### config.mk
export PLATFORM = ihp-sg13g2
export DESIGN_NAME = lif_spike_encoder
export DESIGN_NICKNAME = d
export VERILOG_FILES = /design/src/rtl/lif_spike_encoder.sv
export SDC_FILE = /design/constraint.sdc
export NUM_CORES = 1
export LEC_CHECK = 0
export CAP_MARGIN = 0
export CORE_ASPECT_RATIO = 1.2
export CORE_MARGIN = 20
export CORE_UTILIZATION = 37
export CTS_CLUSTER_DIAMETER = 50
export DETAILED_ROUTE_END_ITERATION = 8
export DONT_BUFFER_PORTS = 1
export PLACE_DENSITY = 0.58
export SYNTH_ARGS = -nofsm -noshare
export SYNTH_HDL_FRONTEND = slang
export SYNTH_SLANG_ARGS = --single-unit
### constraint.sdc
create_clock -name clk -period 1.5 [get_ports clk]
set_input_delay 0.075 -clock clk [delete_from_list [all_inputs] [get_ports clk]]
set_output_delay 0.075 -clock clk [all_outputs]
set_load 0.02 [all_outputs]
### src/rtl/lif_spike_encoder.sv
// Rate-coded spike transmitter driving the LIF neuron's signal_in.
// Optional stochastic coding: define LIF_SPIKE_ENC_LFSR_EN (WIDTH must then be 8).
module lif_spike_encoder #(
    parameter int WIDTH   = 8,
    parameter int LEN_W   = 8,
    parameter int REFRACT = 1
) (
    input  logic             clk,
    input  logic             rst,
    input  logic             cfg_valid,
    output logic             cfg_ready,
    input  logic [WIDTH-1:0] cfg_rate,
    input  logic [LEN_W-1:0] cfg_len,
    input  logic             stop,
    output logic             spike_out,
    output logic             busy,
    output logic             done,
    output logic [LEN_W-1:0] spike_cnt
);

    localparam int GAP_W = (REFRACT < 1) ? 1 : $clog2(REFRACT + 1);

    localparam logic [0:0] S_IDLE = 1'b0;
    localparam logic [0:0] S_RUN  = 1'b1;

    logic [0:0]       state_q, state_d;
    logic [WIDTH-1:0] rate_q, rate_d;
    logic [LEN_W-1:0] len_q, len_d;
    logic [GAP_W-1:0] gap_q, gap_d;
    logic [LEN_W-1:0] cnt_q, cnt_d;
    logic [LEN_W-1:0] cnt_inc;
    logic             spike_q, spike_d;
    logic             done_q, done_d;
    logic             cand;

`ifdef LIF_SPIKE_ENC_LFSR_EN
    logic [7:0] lfsr_q, lfsr_d;
    logic       lfsr_fb;
`else
    logic [WIDTH-1:0] acc_q, acc_d;
    logic [WIDTH:0]   sum;
`endif

    assign cnt_inc = cnt_q + LEN_W'(1);

    always_comb begin
        state_d = state_q;
        rate_d  = rate_q;
        len_d   = len_q;
        gap_d   = gap_q;
        cnt_d   = cnt_q;
        spike_d = 1'b0;
        done_d  = 1'b0;
`ifdef LIF_SPIKE_ENC_LFSR_EN
        // x^8+x^6+x^5+x^4+1, shifting left with feedback into bit 0
        lfsr_fb = lfsr_q[7] ^ lfsr_q[5] ^ lfsr_q[4] ^ lfsr_q[3];
        lfsr_d  = lfsr_q;
        cand    = (lfsr_q < rate_q);
`else
        acc_d   = acc_q;
        sum     = {1'b0, acc_q} + {1'b0, rate_q};
        cand    = sum[WIDTH];
`endif
        case (state_q)
            S_IDLE: begin
                if (cfg_valid) begin
                    state_d = S_RUN;
                    rate_d  = cfg_rate;
                    len_d   = cfg_len;
                    gap_d   = '0;
                    cnt_d   = '0;
`ifndef LIF_SPIKE_ENC_LFSR_EN
                    acc_d   = '0;
`endif
                end
            end
            default: begin
`ifdef LIF_SPIKE_ENC_LFSR_EN
                lfsr_d = {lfsr_q[6:0], lfsr_fb};
`endif
                if (stop) begin
                    state_d = S_IDLE;
                    done_d  = 1'b1;
                end else begin
`ifndef LIF_SPIKE_ENC_LFSR_EN
                    acc_d = sum[WIDTH-1:0];
`endif
                    // Candidates arriving during the refractory gap are discarded.
                    if (gap_q != '0) begin
                        gap_d = gap_q - GAP_W'(1);
                    end else if (cand) begin
                        spike_d = 1'b1;
                        cnt_d   = cnt_inc;
                        gap_d   = GAP_W'(REFRACT);
                        if ((len_q != '0) && (cnt_inc == len_q)) begin
                            state_d = S_IDLE;
                            done_d  = 1'b1;
                        end
                    end
                end
            end
        endcase
    end

    always_ff @(posedge clk) begin
        if (rst) begin
            state_q <= S_IDLE;
            rate_q  <= '0;
            len_q   <= '0;
            gap_q   <= '0;
            cnt_q   <= '0;
            spike_q <= 1'b0;
            done_q  <= 1'b0;
`ifdef LIF_SPIKE_ENC_LFSR_EN
            lfsr_q  <= 8'h01;
`else
            acc_q   <= '0;
`endif
        end else begin
            state_q <= state_d;
            rate_q  <= rate_d;
            len_q   <= len_d;
            gap_q   <= gap_d;
            cnt_q   <= cnt_d;
            spike_q <= spike_d;
            done_q  <= done_d;
`ifdef LIF_SPIKE_ENC_LFSR_EN
            lfsr_q  <= lfsr_d;
`else
            acc_q   <= acc_d;
`endif
        end
    end

    assign cfg_ready = (state_q == S_IDLE);
    assign busy      = (state_q == S_RUN);
    assign spike_out = spike_q;
    assign done      = done_q;
    assign spike_cnt = cnt_q;

endmodule

==> results of run 1 <==
## cell usage in the layout (no fill, tap or decap), drive strengths merged, types with 5 or more instances in the layout
| master | count |
|---|---|
| a21oi | 32 |
| a221oi | 7 |
| a22oi | 6 |
| and2 | 5 |
| and3 | 5 |
| buf | 42 |
| dfrbpq | 36 |
| dlygate4sd3 | 19 |
| inv | 19 |
| mux2 | 6 |
| nand2 | 51 |
| nand3 | 9 |
| nor2 | 24 |
| nor2b | 8 |
| nor3 | 7 |
| o21ai | 19 |
| tiehi | 36 |
| xnor2 | 9 |
| xor2 | 5 |
## power groups by stage
stage / Sequential, mW / Combinational [mW] / Clock, mW
floorplan: 1.36 / 0.0971 / 0
global placement: 1.37 / 0.122 / 0
detailed placement: 1.37 / 0.123 / 0
CTS: 1.35 / 0.162 / 0.496
global route: 1.36 / 0.186 / 0.537
finish: 1.35 / 0.165 / 0.472
## through the flow
step / worst slack (ps) / cell area [sq um] / hold WS (ps) / std cells / util [%]
floorplan: 37.5 / 4210 / 181 / 308 / -
global placement: 96.0 / 4340 / 141 / 325 / 42.1
detailed placement: 83.2 / 4340 / 140 / 325 / 42.1
CTS: 6.36 / 4800 / 51.9 / 357 / 46.6
global route: -1.47 / 4850 / 55.5 / 361 / 47.0
finish: 122 / 4850 / 67.3 / 361 / 47.0
## what timing repair did
item | in CTS | in global routing
setup endpoints to repair | 0 | 7
hold buffers | 19 | 0
resized for setup | 0 | 9
endpoints found under the hold margin | 26 | 0
## routing by layer
metal	up-vias	global-route usage, %	share of wire (%)
Metal3	36	8.39	41
Metal1	1105	-	-
Metal4	0	0	2.8
Metal2	903	14.8	56
Metal5	-	0	0
## worst max-delay path, stage by stage, from the launching register on
cell	delay (ps)
dfrbpq_1	210
a22oi_1	110
o21ai_1	120
a221oi_1	110
a221oi_1	210
buf_2	150
nand4_1	140
mux2_1	150
nor2_1	60
## area by class of cell
| cell class | count | share of cell area (%) |
|---|---|---|
| clock buffer | 9 | 2.69 |
| clock inverter | 4 | 0.449 |
| inverter | 15 | 1.68 |
| multi-input combinational | 209 | 41.4 |
| sequential | 36 | 36.5 |
| tie | 36 | 5.39 |
| timing repair buffer | 52 | 11.9 |
## cells by family (layout without fill, tap and decap cells)
group	Yosys count	after routing	synth area share [%]
buffers and inverters	27	80	4.68
other	1	36	0.183
AND/OR/NAND/NOR	124	124	26.4
XOR/XNOR	14	14	5.14
AO/OA/AOI/OAI	65	65	16.2
multiplexers	6	6	2.80
flip-flops	36	36	44.6
## flip-flops by register name, indices dropped and copies added, names as in the netlist
| signal | cells |
|---|---|
| acc_q | 8 |
| len_q | 8 |
| rate_q | 8 |
| spike_cnt | 8 |
| busy | 1 |
| done | 1 |
| gap_q | 1 |
| spike_out | 1 |
## worst min path at each step
stage                from        end  slack, ps
6_report              rst   acc_q[7]         70
5_1_grt               rst   acc_q[7]         60
4_1_cts               rst   acc_q[7]         50
3_5_place_dp          rst  rate_q[2]        140
3_3_place_gp          rst  rate_q[3]        140
2_1_floorplan  cfg_len[0]   len_q[0]        180
==> metrics.md, run 1 <==
| Metric | Value |
|---|---|
| Result of the run | finished clean |
| CTS tree | built |
| Pins over their fanout limit | 0 |
| Buffers on Ports | 0 |
| Largest net degree at the start of global routing | 27 |
| Worst EP required | approximately 1600 ps |
| Post-synthesis cell type with the largest combined area | dfrbpq_1 |
| Arr. time, crit path | approximately 1500 ps |
| Register area share after synthesis | 44.6% |
| Number of hold violations in the final report | 0 |
| Total vias in the final route | 2044 |
| Biggest fanout along the worst timing path | 5 |
| Starting utilization of the core area | 38.4% |
| Setup_tns | 0 ps |
| Global route total overflow | 0 |
| Layout-stage area growth over the synthesis result | 22.5% |
| Clock network latency to the later pin of the worst-skew pair | 230 ps |
| CTS HTree Levels | 3 |
| Unrepaired setup endpoints after global routing | true |
| Power density normalized to cell area | 411 nW/um^2 |
| Area occupied by registers | 1770 sq um |
| Detailed-routing wirelength on Metal2 | approximately 4500 um |
| Sw frac | 17.9% |
| Area taken by multi-input logic gates | ~2000 sq um |
| Metal4 routed wirelength | 224 um |
| Commonest cells in the synthesized netlist | nand2_1, dfrbpq_1, a21oi_1, nor2_1, o21ai_1 |
| Leakage | approximately 360 nW |
| Maximum capacitance violations | 0 |
| Internal reg-to-reg setup slack | 120 ps |
| Ratio of cells with drive above 1 in the final layout | 6.09% |
| Combinational cell fraction of total power | a little over 8% |
| Setup Skew | approximately 6.4 ps |
| Count of TritonRoute iterations in the first routing pass | 4 |
| Minimum period implied by the final worst setup slack | 1380 ps |
| Remaining antenna violation count | 0 |
| Reg2Reg Capture Point | spike_cnt[5] |
| Netlist Area Pre-Place | 3960 sq um |
| Final setup fails | 0 |
| Cells on Worst Hold Path | 3 |
| Yosys Warn Count | 1 |
| Count of filler cells inserted in the layout | ~650 |
| Destination of the critical timing path | spike_cnt[5] |
| Internal Pwr Total | approximately 1.6 mW |
| Number of global-route vias before repair | about 2.1k |
| Initial antenna violation count | 0 |
| Mean post-synth cell area | 14.5 sq um |
| Avg Vias per Cell | approximately 5.7 |
| Die span in y | 153 um |
| Launching element of the worst setup path | rate_q[0] |
| Setup repair bufs after CTS | 0 |
| Achievable clock frequency | 726 MHz |
| Peak supply drop | 4280 uV |
| Worst-path clk slew | 40 ps |
| Longest Clk Path Bufs | 2 |
| Share of power burned in the clock network | a little under a quarter |
| Clock sink total | 36 |
| Dpl hpwl | around 6000 um |
| Critical path endpoint category | flop |
| Total Wirelength | about 8000 um |
| Classification of the worst-slack hold path | in2reg |
| Tap cells | 0 |
| Overall Power | 1.99 mW |
| Class of the most critical setup path | reg2reg |
| FF-to-FF path depth | 8 |
| Cell at the root of the clock tree | buf_4 |
| Sequential power share | between 60% and 70% |
| Primary FF master, synth | dfrbpq_1 |
| Relative max-transition margin | 89.8% |
| Transition time at the pin with the least slew margin | about 260 ps |
| Startpoint Class | flop |
| Global placement routability congestion | 0.479 |
| Core area | 10300 sq um |
| Count of unique library cells instantiated by Yosys | 29 |
| Post-detailed-route wirelength per cell | between 20 and 25 um |
| Row count | 29 |
| Number of remaining DRC errors | 0 |
| Io pins | 32 |
| Period Utilization, post-route | between 90% and 100% |
| Gr usage total | 5.61% |
| Reported net switching power | 357 uW |
| DRC marker count from the first detailed-route iteration | 83 |
| Top cells by area, synth | dfrbpq_1, nand2_1, a21oi_1 |
| Number of cells produced by synthesis | about 270 |
| Net total in the final layout | 379 |
| Post-synthesis register bit count | 36 |
| Die area | 20600 sq um |
| Dominant cell by count in the synthesized netlist | nand2_1 |
| X dimension of the die | 134 um |
| Total CTS buffers | 9 |
| Pins Over Slew Limit | 0 |
| Worst r2r src | rate_q[0] |
| Wire length of the first global-routing pass | roughly 13000 um |
| Count of antenna diodes in the layout | 0 |
| WL Metal3 | 3340 um |
| Proportion of netlist area held by the largest area contributor | between 40 and 50% |
Note: power is estimated with default switching activity, not from simulation.
==> run 2: changes to the inputs <==
Settings changed: CORE_UTILIZATION 37 to 56, PLACE_DENSITY 0.58 to 0.81.
==> metrics.md, run 2 (same netlist as run 1, synthesis figures left out) <==
| Metric | Value |
|---|---|
| Result of the run | finished clean |
| Global routing Metal3 resource utilization | 9.07% |
| Global placement routability congestion | 0.483 |
| Biggest fanout along the worst timing path | 7 |
| Total Wirelength | 7760 um |
| Most used cells in the layout excluding fill and tap cells | nand2_1, tiehi, a21oi_1, dfrbpq_1, buf_1 |
| Maximum capacitance violations | 0 |
| Metal2 demand-to-capacity share in global routing | between 20% and 30% |
| Post-detailed-route wirelength per cell | 21.7 um |
| Arr. time, crit path | 1490 ps |
| Total vias in the final route | 2061 |
| Achievable clock frequency | 723 MHz |
| Tap cells | 0 |
| Peak supply drop | 6620 uV |
| Classification of the worst-slack hold path | in2reg |
| Number of global-route vias before repair | 1934 |
| Total CTS buffers | 9 |
| Most common cell after layout, fill and taps aside | nand2_1 |
| Count of antenna diodes in the layout | 0 |
| Class of the most critical setup path | reg2reg |
| Clock sink total | 36 |
| Leakage | 137 nW |
| Buffers on Ports | 0 |
| DRC marker count from the first detailed-route iteration | approximately 180 |
| Largest net degree at the start of global routing | 27 |
| Power density normalized to cell area | 412 nW/um^2 |
| Final core occ | 72.5% |
| Reg2Reg Capture Point | spike_cnt[5] |
| Count of placed standard cells in the final layout, fillers left out | around 360 |
| WL Metal3 | 2860 um |
| Period Utilization, post-route | 92.2% |
| Layout-stage area growth over the synthesis result | 21.5% |
| Minimum period implied by the final worst setup slack | 1380 ps |
| Pre-CTS setup slack | 83.7 ps |
| CTS HTree Levels | 3 |
| Placed Cells | 319 |
| Starting utilization of the core area | roughly three fifths |
| Die area | 15400 sq um |
| Number of remaining DRC errors | 0 |
| Global route total overflow | 0 |
| Row count | 23 |
| Ordered cell list for the critical path | nand2_1 > a221oi_1 > o21ai_1 > a221oi_1 > buf_2 > nand4_1 > mux2_1 > nor2_1 |
| Clock network latency to the later pin of the worst-skew pair | 230 ps |
| Avg Vias per Cell | 5.77 |
| Worst EP required | ~1600 ps |
| Internal reg-to-reg setup slack | 120 ps |
| Setup WS post-layout | 117 ps |
| Wire length of the first global-routing pass | ~12000 um |
| Count of TritonRoute iterations in the first routing pass | 4 |
| Ratio of cells with drive above 1 in the final layout | 5.88% |
| Overall Power | 1.98 mW |
| Setup Skew | 7.85 ps |
| Relative max-transition margin | 91.6% |
| Transition time at the pin with the least slew margin | between 200 and 250 ps |
| Core area | 6640 sq um |
| Remaining antenna violation count | 0 |
| Startpoint Class | flop |
| Initial antenna violation count | 0 |
| Die span in y | 132 um |
| Detailed-routing wirelength on Metal2 | 4470 um |
| Routing layer with the top usage in global route | Metal2 |
| Cells on Worst Hold Path | 2 |
| CTS tree | built |
| FF-to-FF path depth | 8 |
| Number of hold violations in the final report | 0 |
| Most repeated library cell on the critical path | a221oi_1 |
| Metal4 track demand over resource in global routing | 0.185% |
| Io pins | 32 |
| Final worst hold slack | 14.7 ps |
| Critical path endpoint category | flop |
| Crit path max-delay cell type | dfrbpq_1 |
| Worst-path clk slew | 50 ps |
| Final setup fails | 0 |
| Dpl hpwl | between 5000 and 6000 um |
| Max incr delay on CP | approximately 250 ps |
| Pins Over Slew Limit | 0 |
| Metal4 routed wirelength | 432 um |
| Min-Delay Startpoint | rst |
| Longest Clk Path Bufs | 2 |
| Gr usage total | 7.09% |
| X dimension of the die | 117 um |
| Pins over their fanout limit | 0 |
| Worst hold endpoint | acc_q[6] |
| Net total in the final layout | between 300 and 400 |
| Cell at the root of the clock tree | buf_4 |
| Worst r2r src | acc_q[5] |
run 2: per-stage QoR:
step	cell area, sq um	setup TNS [ps]
after CTS	4720	0
after detailed placement	4270	0
after floorplan	4210	0
after global placement	4270	0
final	4810	0
after global routing	4810	-23.5
run 2: layout make-up:
cell class / instances / area, sq um
multi-input combinational: 209 / 2010
inverter: 15 / 81.6
timing repair buffer: 48 / 526
clock inverter: 4 / 21.8
clock buffer: 9 / 131
tie: 36 / 261
fill: 318 / 1830
sequential: 36 / 1770
run 2: how the worst max path moves through the flow:
stage | slack [ps] | endpoint | from | depth (start not counted)
3_5_place_dp | 80 | spike_cnt[5] | rate_q[0] | 8
6_report | 120 | spike_cnt[5] | acc_q[5] | 8
5_1_grt | -20 | spike_cnt[5] | rate_q[2] | 8
2_1_floorplan | 40 | spike_cnt[7] | acc_q[0] | 8
4_1_cts | 60 | spike_cnt[5] | acc_q[0] | 8
3_3_place_gp | 90 | spike_cnt[5] | rate_q[0] | 8
run 2: critical path: cells and delay by family (launching register included):
family / cells / cell delay (ps)
and+or+nand+nor: 3 / 290
buffers and inverters: 1 / 150
muxes: 1 / 150
DFF: 1 / 250
AOI/OAI and AO/OA: 3 / 420
run 2: routing by layer:
| metal | vias to the layer above | share of wire, % |
|---|---|---|
| Metal3 | 70 | 37 |
| Metal4 | 0 | 5.6 |
| Metal5 | - | 0 |
| Metal2 | 897 | 58 |
| Metal1 | 1094 | - |
run 2: where the power goes:
part / total (mW) / switching, mW / internal [mW]
logic: 0.160 / 0.0892 / 0.0712
registers: 1.36 / 0.0226 / 1.33
clock network: 0.463 / 0.235 / 0.228
total: 1.98 / 0.347 / 1.63
run 2: what timing repair did:
item / CTS / global route
hold buffers: 18 / 1
setup endpoints to repair: 0 / 8
setup buffers: 0 / 2
endpoints found under the hold margin: 26 / 1
resized for setup: 0 / 11
